File: src/rtl/audio_pwm_if.sv
// Mic-path sample stream feeding audio_pwm_out: one-cycle valid strobe plus PCM sample.
interface audio_pwm_if;
  logic        data_mic_valid;
  logic [15:0] data_mic;

  modport master (output data_mic_valid, output data_mic);
  modport slave  (input  data_mic_valid, input  data_mic);
endinterface

File: src/rtl/audio_pwm_out.sv
// Sample FIFO + PWM audio DAC with prime/play sequencing and sticky overflow/underrun flags.
// Optional feature: define AUDIO_PWM_VOL_EN to add vol_i (arithmetic right-shift attenuation).
//
// state | meaning
// IDLE  | output off, FIFO flushed, counter held at 0
// PRIME | amplifier on, mid-scale duty, waiting for FIFO half full at a wrap
// PLAY  | one sample popped into the duty register per PWM period
module audio_pwm_out #(
  parameter int FIFO_DEPTH = 16,
  parameter int PWM_BITS   = 11
) (
  input  logic                            clk_i,
  input  logic                            rst_i,
  audio_pwm_if.slave                      mic,
  input  logic                            enable_i,
  input  logic                            clr_status_i,
`ifdef AUDIO_PWM_VOL_EN
  input  logic [2:0]                      vol_i,
`endif
  output logic                            pwm_audio_o,
  output logic                            pwm_sdaudio_o,
  output logic [$clog2(FIFO_DEPTH):0]     fifo_level_o,
  output logic                            overflow_o,
  output logic                            underrun_o
);

  localparam int AW = $clog2(FIFO_DEPTH);

  localparam logic [1:0] IDLE  = 2'd0;
  localparam logic [1:0] PRIME = 2'd1;
  localparam logic [1:0] PLAY  = 2'd2;

  localparam logic [PWM_BITS-1:0] DUTY_MID = {1'b1, {(PWM_BITS-1){1'b0}}};
  localparam logic [PWM_BITS-1:0] CNT_MAX  = '1;
  localparam logic [AW:0]         LVL_FULL = (AW+1)'(FIFO_DEPTH);
  localparam logic [AW:0]         LVL_HALF = (AW+1)'(FIFO_DEPTH / 2);

  logic [1:0]          state, state_nxt;
  logic [PWM_BITS-1:0] pwm_cnt, duty;
  logic [AW-1:0]       wr_ptr, rd_ptr;
  logic [AW:0]         level;
  logic signed [15:0]  mem [FIFO_DEPTH];

  logic wrap, fifo_empty, fifo_full;
  logic push_req, push, pop, ovf_evt, und_evt;
  logic signed [15:0]  pop_sample, pop_scaled;
  logic [15:0]         pop_ob;
  logic [PWM_BITS-1:0] pop_duty;

  assign wrap       = (pwm_cnt == CNT_MAX);
  assign fifo_empty = (level == '0);
  assign fifo_full  = (level == LVL_FULL);

  assign push_req = mic.data_mic_valid && enable_i;
  assign pop      = enable_i && (state == PLAY) && wrap && !fifo_empty;
  // a pop in the same cycle frees the slot, so a write while full still lands
  assign push     = push_req && (!fifo_full || pop);
  assign ovf_evt  = push_req && fifo_full && !pop;
  assign und_evt  = enable_i && (state == PLAY) && wrap && fifo_empty;

  assign pop_sample = mem[rd_ptr];
`ifdef AUDIO_PWM_VOL_EN
  assign pop_scaled = pop_sample >>> vol_i;
`else
  assign pop_scaled = pop_sample;
`endif
  // offset binary: flip the sign bit, keep the top PWM_BITS bits
  assign pop_ob   = pop_scaled ^ 16'h8000;
  assign pop_duty = PWM_BITS'(pop_ob >> (16 - PWM_BITS));

  always_comb begin
    state_nxt = state;
    if (!enable_i) begin
      state_nxt = IDLE;
    end else begin
      case (state)
        IDLE:    state_nxt = PRIME;
        PRIME:   if (wrap && (level >= LVL_HALF)) state_nxt = PLAY;
        PLAY:    if (und_evt) state_nxt = PRIME;
        default: state_nxt = IDLE;
      endcase
    end
  end

  always_ff @(posedge clk_i or negedge rst_i) begin
    if (!rst_i) begin
      state         <= IDLE;
      pwm_cnt       <= '0;
      duty          <= DUTY_MID;
      pwm_audio_o   <= 1'b0;
      pwm_sdaudio_o <= 1'b0;
    end else begin
      state         <= state_nxt;
      pwm_sdaudio_o <= (state_nxt != IDLE);
      pwm_audio_o   <= enable_i && (state != IDLE) && (pwm_cnt < duty);

      if ((state == IDLE) || (state_nxt == IDLE)) pwm_cnt <= '0;
      else                                        pwm_cnt <= pwm_cnt + PWM_BITS'(1);

      if (state != PLAY)  duty <= DUTY_MID;
      else if (pop)       duty <= pop_duty;
      else if (und_evt)   duty <= DUTY_MID;
    end
  end

  always_ff @(posedge clk_i or negedge rst_i) begin
    if (!rst_i) begin
      wr_ptr <= '0;
      rd_ptr <= '0;
      level  <= '0;
    end else if (!enable_i) begin
      wr_ptr <= '0;
      rd_ptr <= '0;
      level  <= '0;
    end else begin
      if (push) wr_ptr <= wr_ptr + AW'(1);
      if (pop)  rd_ptr <= rd_ptr + AW'(1);
      case ({push, pop})
        2'b10:   level <= level + (AW+1)'(1);
        2'b01:   level <= level - (AW+1)'(1);
        default: level <= level;
      endcase
    end
  end

  always_ff @(posedge clk_i) begin
    if (push) mem[wr_ptr] <= mic.data_mic;
  end

  // a same-cycle event beats the clear
  always_ff @(posedge clk_i or negedge rst_i) begin
    if (!rst_i) begin
      overflow_o <= 1'b0;
      underrun_o <= 1'b0;
    end else begin
      overflow_o <= ovf_evt || (overflow_o && !clr_status_i);
      underrun_o <= und_evt || (underrun_o && !clr_status_i);
    end
  end

  assign fifo_level_o = level;

endmodule
File: src/flat_wrapper.sv
// flat-port wrapper written by rule: the top's interface ports become plain ports
module audio_pwm_out_flat 
#(
  parameter int FIFO_DEPTH = 16,
  parameter int PWM_BITS   = 11
)
  (clk_i, rst_i, enable_i, clr_status_i, pwm_audio_o, pwm_sdaudio_o, fifo_level_o, overflow_o, underrun_o, mic_data_mic_valid, mic_data_mic);
  audio_pwm_if mic_i ();
  input  logic clk_i;
  input  logic rst_i;
  input  logic enable_i;
  input  logic clr_status_i;
  output logic pwm_audio_o;
  output logic pwm_sdaudio_o;
  output logic [$clog2(FIFO_DEPTH):0] fifo_level_o;
  output logic overflow_o;
  output logic underrun_o;
  input wire logic [$bits(mic_i.data_mic_valid)-1:0] mic_data_mic_valid;
  input wire logic [$bits(mic_i.data_mic)-1:0] mic_data_mic;
  assign mic_i.data_mic_valid = mic_data_mic_valid;
  assign mic_i.data_mic = mic_data_mic;
  audio_pwm_out #(.FIFO_DEPTH(FIFO_DEPTH), .PWM_BITS(PWM_BITS)) u_core (.clk_i(clk_i), .rst_i(rst_i), .mic(mic_i), .enable_i(enable_i), .clr_status_i(clr_status_i), .pwm_audio_o(pwm_audio_o), .pwm_sdaudio_o(pwm_sdaudio_o), .fifo_level_o(fifo_level_o), .overflow_o(overflow_o), .underrun_o(underrun_o));
endmodule
File: config.mk
export PLATFORM = ihp-sg13g2
export DESIGN_NAME = audio_pwm_out_flat
export DESIGN_NICKNAME = d
export VERILOG_FILES = /design/src/rtl/audio_pwm_if.sv /design/src/rtl/audio_pwm_out.sv /design/src/flat_wrapper.sv
export SDC_FILE = /design/constraint.sdc
export NUM_CORES = 1
export LEC_CHECK = 0
export ABC_AREA = 1
export CAP_MARGIN = 5
export CORE_UTILIZATION = 50
export CTS_BUF_LIST = sg13g2_buf_16
export CTS_CLUSTER_SIZE = 5
export DETAILED_ROUTE_END_ITERATION = 16
export DONT_BUFFER_PORTS = 1
export PLACE_DENSITY_LB_ADDON = 0.3
export SLEW_MARGIN = 0
export SYNTH_ARGS = -nofsm -noshare
export SYNTH_HDL_FRONTEND = slang
export SYNTH_SLANG_ARGS = --single-unit
export TNS_END_PERCENT = 20
File: constraint.sdc
create_clock -name clk_i -period 2.2 [get_ports clk_i]
set_input_delay 0.66 -clock clk_i [delete_from_list [all_inputs] [get_ports clk_i]]
set_output_delay 0.66 -clock clk_i [all_outputs]
set_load 0.1 [all_outputs]
==> results of run 1 <==
[worst reg2reg max path: stages (launching register included)]
cell	delay, ns
dfrbpq_1	0.22
nand2_2	0.08
nor3_2	0.08
nand4_1	0.10
buf_2	0.11
nor3_2	0.08
nand3_1	0.13
nor3_2	0.13
nand2b_1	0.12
nand2_2	0.13
nor3_2	0.15
buf_8	0.11
nand2_2	0.10
buf_4	0.12
buf_1	0.11
o21ai_1	0.10
[state kept, by name, indices dropped and copies added, names as in the netlist]
| register | count |
|---|---|
| u_core.fifo_level_o | 5 |
| u_core.overflow_o | 1 |
| u_core.mem | 176 |
| u_core.rd_ptr | 4 |
| u_core.wr_ptr | 4 |
| u_core.underrun_o | 1 |
| u_core.pwm_sdaudio_o | 1 |
| u_core.duty | 11 |
| u_core.state | 2 |
| u_core.pwm_cnt | 11 |
| u_core.pwm_audio_o | 1 |
[stage by stage]
step           setup slack, ns  cells  TNS (ns)  instance area, um2
2_1_floorplan            0.341   1352         0               20000
3_3_place_gp             0.130   1395         0               20200
3_5_place_dp             0.113   1395         0               20200
4_1_cts                 0.0670   1453         0               22800
5_1_grt                -0.0144   1462   -0.0378               23000
6_report                 0.182   1462         0               23000
[what timing repair did]
action	4_1_cts	5_1_grt
hold buffers	0	0
resized for setup	0	9
hold endpoints to repair	0	0
setup endpoints to repair	0	105
setup buffers	0	9
[area by class of cell]
class	count	area, um2	share of cell area (%)
sequential	217	10600	46.3
tie	176	1280	5.56
clock buffer	57	2590	11.3
multi-input combinational	775	6750	29.4
clock inverter	1	10.9	0.0474
timing repair buffer	139	1180	5.13
inverter	97	530	2.31
[final timing paths]
| kind | slack, ns | endpoint | depth (start not counted) | from |
|---|---|---|---|---|
| worst min-delay path | 0.29 | u_core.mem[10][6]$_DFFE_PP_ | 2 | u_core.mem[10][6]$_DFFE_PP_ |
| worst max register to register | 0.18 | u_core.mem[15][5]$_DFFE_PP_ | 15 | u_core.pwm_cnt[1]$_DFF_PN0_ |
| min in group asynchronous | 0.50 | u_core.fifo_level_o[4]$_DFFE_PN0P_ | 0 | rst_i |
| worst min register to register | 0.29 | u_core.mem[10][6]$_DFFE_PP_ | 2 | u_core.mem[10][6]$_DFFE_PP_ |
| worst max-delay path | 0.18 | u_core.mem[15][5]$_DFFE_PP_ | 15 | u_core.pwm_cnt[1]$_DFF_PN0_ |
| max in group asynchronous | 1.66 | u_core.wr_ptr[0]$_DFFE_PN0P_ | 0 | rst_i |
[logic make-up (layout without fill, tap and decap cells)]
logic type	Yosys count	count (layout)	synth area share [%]
buffers and inverters	184	294	7.42
DFF	217	217	56.6
AOI/OAI and AO/OA	341	341	16.9
xor gates and xnor gates	3	3	0.232
other	1	176	0.0387
and+or+nand+nor	431	431	18.8
[cell usage after synthesis (12+ instances only)]
library cell	count	share of area, %
buf_4	29	2.2
o21ai_1	246	12
nand2_1	221	8.5
inv_1	96	2.8
buf_1	46	1.8
nand2b_1	54	2.6
nor3_1	18	0.87
a22oi_1	15	0.87
dfrbpq_1	217	57
a21oi_1	68	3.3
nor2_1	31	1.2
buf_2	12	0.58
nand3_1	73	3.5
[layer usage]
layer   vias up  GRT usage (%)
Metal1     4474              -
Metal5        -              0
Metal4        4          0.142
Metal3      203           14.7
Metal2     3888           21.6
[power by group]
part	internal (mW)	total [mW]	switching [mW]
combinational	0.277	0.717	0.440
sequential	5.99	6.15	0.163
clock	3.76	5.20	1.44
total	10.0	12.1	2.05
==> reports/summary.txt, run 1 <==
layout cell share with drive strength beyond 1 - 7.80%
register bit total from synthesis - 217
Worst-path clk slew - 0.02 ns
clock sink count - 217
worst vdd ir - 0.0208 V
via count - 8,569
drt drc - 0
Crit path arrival time - 2.14 ns
syn avg cell area - 16.0 um2
WL/cell - 24.3 um
run status - complete, no violations
WL Metal3 - 15,900 um
Die Height - 229 um
CTS Buf Count - 53
standard-cell row count - 50
Cells after Synth - 1,177
register area share after synthesis - 56.6%
final net count - 1,480
max-fanout violation count - 0
fmax - 496 MHz
commonest cells after routing, fill and taps aside - o21ai_1, nand2_1, dfrbpq_1
Top delay family on crit path - simple AND/OR/NAND/NOR gates
headroom to the max-slew limit - 80.5%
Min-Delay Path Class - flip-flop to flip-flop
Final min period - 2.02 ns
n_taps - 0
Bufs on Longest Clock Path - 3
commonest non-fill, non-tap cell in the layout - o21ai_1
initial core utilization - 51.4%
Top Layer Used - Metal5
Fillers - 1,865
Cell Chain, Critical Path - nand2_2 > nor3_2 > nand4_1 > buf_2 > nor3_2 > nand3_1 > nor3_2 > nand2b_1 > nand2_2 > nor3_2 > buf_8 > nand2_2 > buf_4 > buf_1 > o21ai_1
vias in the first global route - 8,455
Power Density - 526 nW/um2
Metal2 Wirelength - 18,300 um
largest net degree at the start of global routing - 42
Power, Total - 12.1 mW
initial antenna violation count - 0
max-slew violations - 0
Critical Path Most Common Cell - nor3_2
Final Hold Viols - 0
core area - 36,600 um2
Vias per Instance - 5.86
final hold slack - 0.285 ns
utilization after layout - 62.8%
Layout area overhead - 22.3%
WS Path Type - flip-flop to flip-flop
diode count - 0
I/O pins - 30
post-route clock period utilization - 91.7%
synthesized area - 18,800 um2
synth warn - 1
full die area - 52,300 um2
die width - 229 um
CP required - 2.33 ns
Metal4 wire len - 1310 um
Worst Skew - 0.00627 ns
RSZ-0062 raised after global routing - true
HPWL after detailed placement - 25,800 um
Synth Flop Type - dfrbpq_1
count of different cell masters after synthesis - 27
crit path launch type - flip-flop
largest stage delay on the critical path - 0.22 ns
GPL Wtd Cong - 0.452
Post-Route WL - 35,500 um
worst skew pair latency - 0.26 ns
total grt overflow - 0
initial DRC count - 521
CP Capture Type - flip-flop
maximum capacitance violations - 0
Crit-path slowest cell - dfrbpq_1
Static Leak - 993 nW
endpoints failing setup - 0
root buffer cell - buf_16
number of iterations in the first detailed-routing pass - 5
first-pass GRT wire length - 55,300 um
gr usage total - 8.95%
Post-DRT Antenna Nets - 0
crit path buf inv count - 4
TritonCTS clock tree - built
port bufs - 0
Tightest Pin Transition - 0.488 ns
Worst Path Max Fanout - 5
H-tree levels - 3
Power figures use the tool's default switching activity.
==> run 2: changes to the inputs <==
--- a/config.mk
+++ b/config.mk
@@ -12,6 +12,7 @@
 export CTS_CLUSTER_SIZE = 5
 export DETAILED_ROUTE_END_ITERATION = 16
 export DONT_BUFFER_PORTS = 1
+export GPL_TIMING_DRIVEN = 0
 export PLACE_DENSITY_LB_ADDON = 0.3
 export SLEW_MARGIN = 0
 export SYNTH_ARGS = -nofsm -noshare
==> run 2 against run 1 <==
The flow now finishes with violations (setup timing). Worst setup slack worse by 0.23 ns. Final area is 8.6% higher. Critical path depth is 3 higher. Register-to-register slack worse by 0.23 ns. Sequential cell count stayed put. Worst hold slack worse by 0.026 ns. Wire length is 35% higher. Fmax is 10% lower. Sequential share of layout area is 3.6 points lower. Sequential power is 0.8% higher. Highest routed layer unchanged.
==> reports/summary.txt, run 2 (synthesized netlist as in run 1, its figures left out) <==
Final Hold Viols - 0
Metal4 wire len - 4850 um
layout cell share with drive strength beyond 1 - 12.7%
gr usage total - 11.6%
initial antenna violation count - 0
Worst Path Max Fanout - 8
commonest non-fill, non-tap cell in the layout - o21ai_1
full die area - 52,300 um2
run status - complete, but fails checks
Post-Route WL - 47,900 um
Setup crit start - u_core.pwm_cnt[1]$_DFF_PN0_
Metal2 Wirelength - 23,100 um
CP required - 2.32 ns
WL/cell - 30.8 um
Critical R2R Capture - u_core.mem[4][11]$_DFFE_PP_
vias in the first global route - 9,106
Worst Setup EP - u_core.mem[4][11]$_DFFE_PP_
fmax - 446 MHz
Clock power frac - 42.8%
worst skew pair latency - 0.26 ns
final net count - 1,573
max-fanout violation count - 0
Setup WS post-layout - -0.0436 ns
max reg flops - 176
RSZ-0062 raised after global routing - true
Static Leak - 932 nW
WL Metal3 - 19,800 um
switching part of the total - 17.7%
total grt overflow - 0
TritonCTS clock tree - built
post-route clock period utilization - 102%
Register-to-Register Path Depth - 18
root buffer cell - buf_16
max-slew violations - 0
Post-DRT Antenna Nets - 0
internal power - 10.1 mW
H-tree levels - 3
clock sink count - 217
initial core utilization - 51.4%
CTS Buf Count - 53
Biggest register - u_core.mem
Inst Count DP - 1,425
Layout area overhead - 32.7%
endpoints failing setup - 16
headroom to the max-slew limit - 80.3%
crit path launch type - flip-flop
HPWL after detailed placement - 34,100 um
Crit-path slowest cell - dfrbpq_2
via count - 9,697
n_taps - 0
maximum capacitance violations - 0
Fin Setup TNS - -0.324 ns
Min-Delay Path Class - flip-flop to flip-flop
CP Capture Type - flip-flop
number of iterations in the first detailed-routing pass - 5
Hold Startpoint - u_core.pwm_cnt[0]$_DFF_PN0_
largest net degree at the start of global routing - 42
port bufs - 0
commonest cells after routing, fill and taps aside - o21ai_1, dfrbpq_1, nand2_1
Power Density - 491 nW/um2
I/O pins - 30
Crit path arrival time - 2.37 ns
net switching power - 2.17 mW
Bufs on Longest Clock Path - 3
Tightest Pin Transition - 0.494 ns
initial DRC count - 845
Combinational Power Share - 6.5%
largest stage delay on the critical path - 0.20 ns
worst vdd ir - 0.0171 V
Flop pwr share - 50.6%
first-pass GRT wire length - 67,900 um
core area - 36,600 um2
drt drc - 0
fin cells - 1,555
die width - 229 um
FF-to-FF Start - u_core.pwm_cnt[1]$_DFF_PN0_
flop2flop setup slack - -0.04 ns
Power, Total - 12.2 mW
failing checks - setup timing
Regs by FF count - u_core.mem (176), u_core.duty (11), u_core.pwm_cnt (11)
Worst-path clk slew - 0.02 ns
standard-cell row count - 50
Worst Skew - 0.00558 ns
diode count - 0
Die Height - 229 um
Cell Chain, Critical Path - nand2_2 > nor3_2 > nand4_1 > nor3_2 > nand3_1 > buf_2 > nor3_2 > nand2b_2 > buf_2 > nand2_2 > inv_2 > buf_8 > buf_16 > nand3_1 > buf_2 > buf_8 > buf_16 > o21ai_1
WS Path Type - flip-flop to flip-flop
GPL Wtd Cong - 0.460
final hold slack - 0.260 ns
Vias per Instance - 6.24
Final min period - 2.24 ns
Fillers - 1,635
[run 2: cell types whose count changed in the layout (fill, tap and decap cells not counted), moves of 2 or more]
cell,delta
buf_2,-2
inv_1,-2
nand2_1,-12
a21oi_1,-2
nand2_2,+12
buf_8,+29
a21oi_2,+2
dfrbpq_2,+4
buf_4,+18
buf_16,+16
buf_1,+32
inv_2,+2
dfrbpq_1,-4
[run 2: worst min-delay path by stage]
| stage | to | slack, ns | cells after the start |
|---|---|---|---|
| 4_1_cts | u_core.pwm_cnt[0]$_DFF_PN0_ | 0.27 | 1 |
| 5_1_grt | u_core.pwm_cnt[0]$_DFF_PN0_ | 0.27 | 1 |
| 3_3_place_gp | u_core.mem[7][10]$_DFFE_PP_ | 0.28 | 2 |
| 6_report | u_core.pwm_cnt[0]$_DFF_PN0_ | 0.26 | 1 |
| 2_1_floorplan | u_core.mem[0][5]$_DFFE_PP_ | 0.27 | 2 |
| 3_5_place_dp | u_core.mem[3][9]$_DFFE_PP_ | 0.28 | 2 |
[run 2: per-layer routing]
layer   up-vias  share of wire (%)  GRT usage, %
Metal5        -               0.47         0.181
Metal4        8                 10         0.742
Metal3      595                 41          17.9
Metal2     4421                 48          28.5
Metal1     4673                  -             -
[run 2: repair_timing]
action / CTS / global route
endpoints found under the setup margin: 157 / 184
resized for setup: 43 / 134
hold buffers: 0 / 0
setup buffers: 38 / 39
pin swaps: 8 / 16
[run 2: stage by stage]
stage | cell area, um2 | setup slack [ns] | util (%)
floorplan | 20000 | 0.341 | -
global placement | 20000 | -0.0975 | 54.8
detailed placement | 20600 | -0.414 | 56.3
CTS | 23600 | -0.0382 | 64.6
global route | 24900 | -0.184 | 68.2
finish | 24900 | -0.0436 | 68.2
[run 2: layout make-up]
cell class / count / area [um2] / share of cell area, %
Sequential cell: 217 / 10600 / 42.7
Clock inverter: 1 / 10.9 / 0.0437
Tie cell: 176 / 1280 / 5.12
Buffer: 87 / 1070 / 4.31
Inverter: 97 / 533 / 2.14
Clock buffer: 57 / 2590 / 10.4
Multi-Input combinational cell: 775 / 6820 / 27.3
Timing Repair Buffer: 145 / 1990 / 7.98
[run 2: worst max-delay path: cells and delay by family, from the launching register on]
kind / cells / cell delay (ns)
and+or+nand+nor: 9 / 1.07
buffers and inverters: 8 / 0.73
DFF: 1 / 0.20
AOI/OAI and AO/OA: 1 / 0.09
[run 2: power by group through the flow]
stage,Clock (mW),Sequential [mW],Combinational [mW]
global placement,0,6.22,0.658
detailed placement,0,6.23,0.698
finish,5.25,6.20,0.800
CTS,5.24,6.20,0.721
global route,5.40,6.23,0.888
floorplan,0,6.16,0.518
==> run 3: changes to the inputs <==
--- a/config.mk
+++ b/config.mk
@@ -9,11 +9,14 @@
 export CAP_MARGIN = 5
 export CORE_UTILIZATION = 50
 export CTS_BUF_LIST = sg13g2_buf_16
+export CTS_CLUSTER_DIAMETER = 40
 export CTS_CLUSTER_SIZE = 5
 export DETAILED_ROUTE_END_ITERATION = 16
 export DONT_BUFFER_PORTS = 1
 export GPL_TIMING_DRIVEN = 0
 export PLACE_DENSITY_LB_ADDON = 0.3
+export SETUP_SLACK_MARGIN = 0.02
+export SKIP_LAST_GASP = 1
 export SLEW_MARGIN = 0
 export SYNTH_ARGS = -nofsm -noshare
 export SYNTH_HDL_FRONTEND = slang
==> run 3 against run 2 <==
The flow still finishes with violations (setup timing). Largest power group unchanged. Utilization decreased by 1.1 points. Non-clock buffer count decreased by 1. First-iteration DRC count decreased by 16%. Critical endpoint unchanged. Sequential share of layout area increased by 0.68 points. Global-route usage decreased by 0.052 points. Via count decreased by 1.2%. Die area unchanged. Final cell count increased by 1.1%. Largest cell class unchanged. Worst setup slack improved by 0.034 ns. Wire length decreased by 2.3%. Critical path depth unchanged.
==> reports/summary.txt, run 3 (synthesized netlist as in run 1, its figures left out) <==
run status - complete, but fails checks
failing checks - setup timing
Worst-path clk slew - 0.02 ns
core area - 36,600 um2
CP Capture Type - flip-flop
number of iterations in the first detailed-routing pass - 4
largest net degree at the start of global routing - 42
root buffer cell - buf_16
initial core utilization - 51.4%
Bufs on Longest Clock Path - 3
commonest non-fill, non-tap cell in the layout - o21ai_1
max-slew violations - 0
Worst Skew - 0.00631 ns
via count - 9,577
max-fanout violation count - 0
Crit path arrival time - 2.33 ns
Final Hold Viols - 0
Static Leak - 931 nW
TritonCTS clock tree - built
endpoints failing setup - 5
maximum capacitance violations - 0
post-route clock period utilization - 100%
layout cell share with drive strength beyond 1 - 11.1%
Biggest register - u_core.mem
final hold slack - 0.285 ns
vias in the first global route - 9,125
fmax - 453 MHz
worst vdd ir - 0.0140 V
first-pass GRT wire length - 67,600 um
commonest cells after routing, fill and taps aside - o21ai_1, nand2_1, dfrbpq_1
max reg flops - 176
Min-Delay Path Class - flip-flop to flip-flop
n_taps - 0
Final min period - 2.21 ns
Post-DRT Antenna Nets - 0
WL/cell - 29.8 um
initial antenna violation count - 0
CTS Buf Count - 57
WL Metal3 - 19,400 um
headroom to the max-slew limit - 79.8%
Post-Route WL - 46,800 um
Setup WS post-layout - -0.00937 ns
gr usage total - 11.5%
die width - 229 um
Power, Total - 12.3 mW
crit path launch type - flip-flop
Die Height - 229 um
diode count - 0
total grt overflow - 0
Fillers - 1,730
clock sink count - 217
Layout area overhead - 30.7%
Regs by FF count - u_core.mem (176), u_core.duty (11), u_core.pwm_cnt (11)
Hold Buf Count CTS - 0
CP required - 2.32 ns
initial DRC count - 711
Tightest Pin Transition - 0.507 ns
H-tree levels - 3
full die area - 52,300 um2
RSZ-0062 raised after global routing - true
GPL Wtd Cong - 0.460
utilization after layout - 67.1%
Power Density - 500 nW/um2
Vias per Instance - 6.09
WS Path Type - flip-flop to flip-flop
I/O pins - 30
Metal2 Wirelength - 23,500 um
worst skew pair latency - 0.27 ns
Worst Path Max Fanout - 8
drt drc - 0
port bufs - 0
final net count - 1,576
Metal4 wire len - 3510 um
HPWL after detailed placement - 34,100 um
standard-cell row count - 50
## run 3: cell types whose count changed in the layout (fill, tap and decap cells not counted), sizes merged
cell | before | now
buf | 289 | 288
inv | 98 | 116
## run 3: routing by layer
metal   global-route usage [%]  vias up  part of all wire [%]
Metal4                   0.192       21                   7.5
Metal3                    17.9      468                    42
Metal5                  0.0806        -                  0.85
Metal1                       -     4698                     -
Metal2                    29.0     4390                    50
## run 3: path summary, 6_finish.rpt
kind | from | endpoint | slack [ns] | depth (start not counted)
min in group asynchronous | rst_i | u_core.fifo_level_o[4]$_DFFE_PN0P_ | 0.49 | 0
hold reg to reg | u_core.mem[13][8]$_DFFE_PP_ | u_core.mem[13][8]$_DFFE_PP_ | 0.28 | 2
setup reg to reg | u_core.pwm_cnt[2]$_DFF_PN0_ | u_core.mem[4][11]$_DFFE_PP_ | -0.009 | 18
hold / removal | u_core.mem[13][8]$_DFFE_PP_ | u_core.mem[13][8]$_DFFE_PP_ | 0.28 | 2
setup / recovery | u_core.pwm_cnt[2]$_DFF_PN0_ | u_core.mem[4][11]$_DFFE_PP_ | -0.009 | 18
max in group asynchronous | rst_i | u_core.rd_ptr[1]$_DFFE_PN0P_ | 1.67 | 0
## run 3: power breakdown
part / switching (mW) / total, mW / internal (mW)
Clock: 1.51 / 5.29 / 3.79
Combinational: 0.465 / 0.778 / 0.313
Sequential: 0.209 / 6.20 / 5.99
Total: 2.18 / 12.3 / 10.1
## run 3: cell type report
cell class | count | area, um2 | share of cell area (%)
repair buffers | 144 | 1620 | 6.59
flip-flops and latches | 217 | 10600 | 43.4
tie cells | 176 | 1280 | 5.21
inverters | 97 | 537 | 2.19
multi-input cells | 775 | 6780 | 27.6
clock inverters | 19 | 112 | 0.459
clock buffers | 57 | 2590 | 10.5
plain buffers | 87 | 985 | 4.02
## run 3: critical path, stage by stage, from the launching register on
cell      delay [ns]
dfrbpq_2        0.21
inv_4           0.04
nor3_2          0.11
nand4_1         0.18
nor3_2          0.15
nand3_1         0.12
buf_2           0.11
nor3_2          0.08
nand2b_2        0.12
buf_2           0.08
nand2_2         0.11
inv_2           0.07
buf_8           0.08
buf_16          0.06
nand3_1         0.13
buf_2           0.16
buf_8           0.09
buf_8           0.08
o21ai_1         0.09
## run 3: timing repair
item,in CTS,in global routing
setup buffers,38,38
pin swaps,8,15
endpoints found under the hold margin,0,0
cloned,0,0
endpoints found under the setup margin,155,191
gates resized for setup,29,94
## run 3: stage by stage
stage          setup TNS, ns  worst slack (ns)  instance area, um2  instances
3_3_place_gp           -4.52           -0.0975               20000       1352
2_1_floorplan              0             0.341               20000       1352
5_1_grt                -8.27            -0.139               24500       1572
3_5_place_dp          -35.17            -0.414               20600       1425
4_1_cts               -0.160           -0.0252               23700       1539
6_report             -0.0304          -0.00937               24500       1572
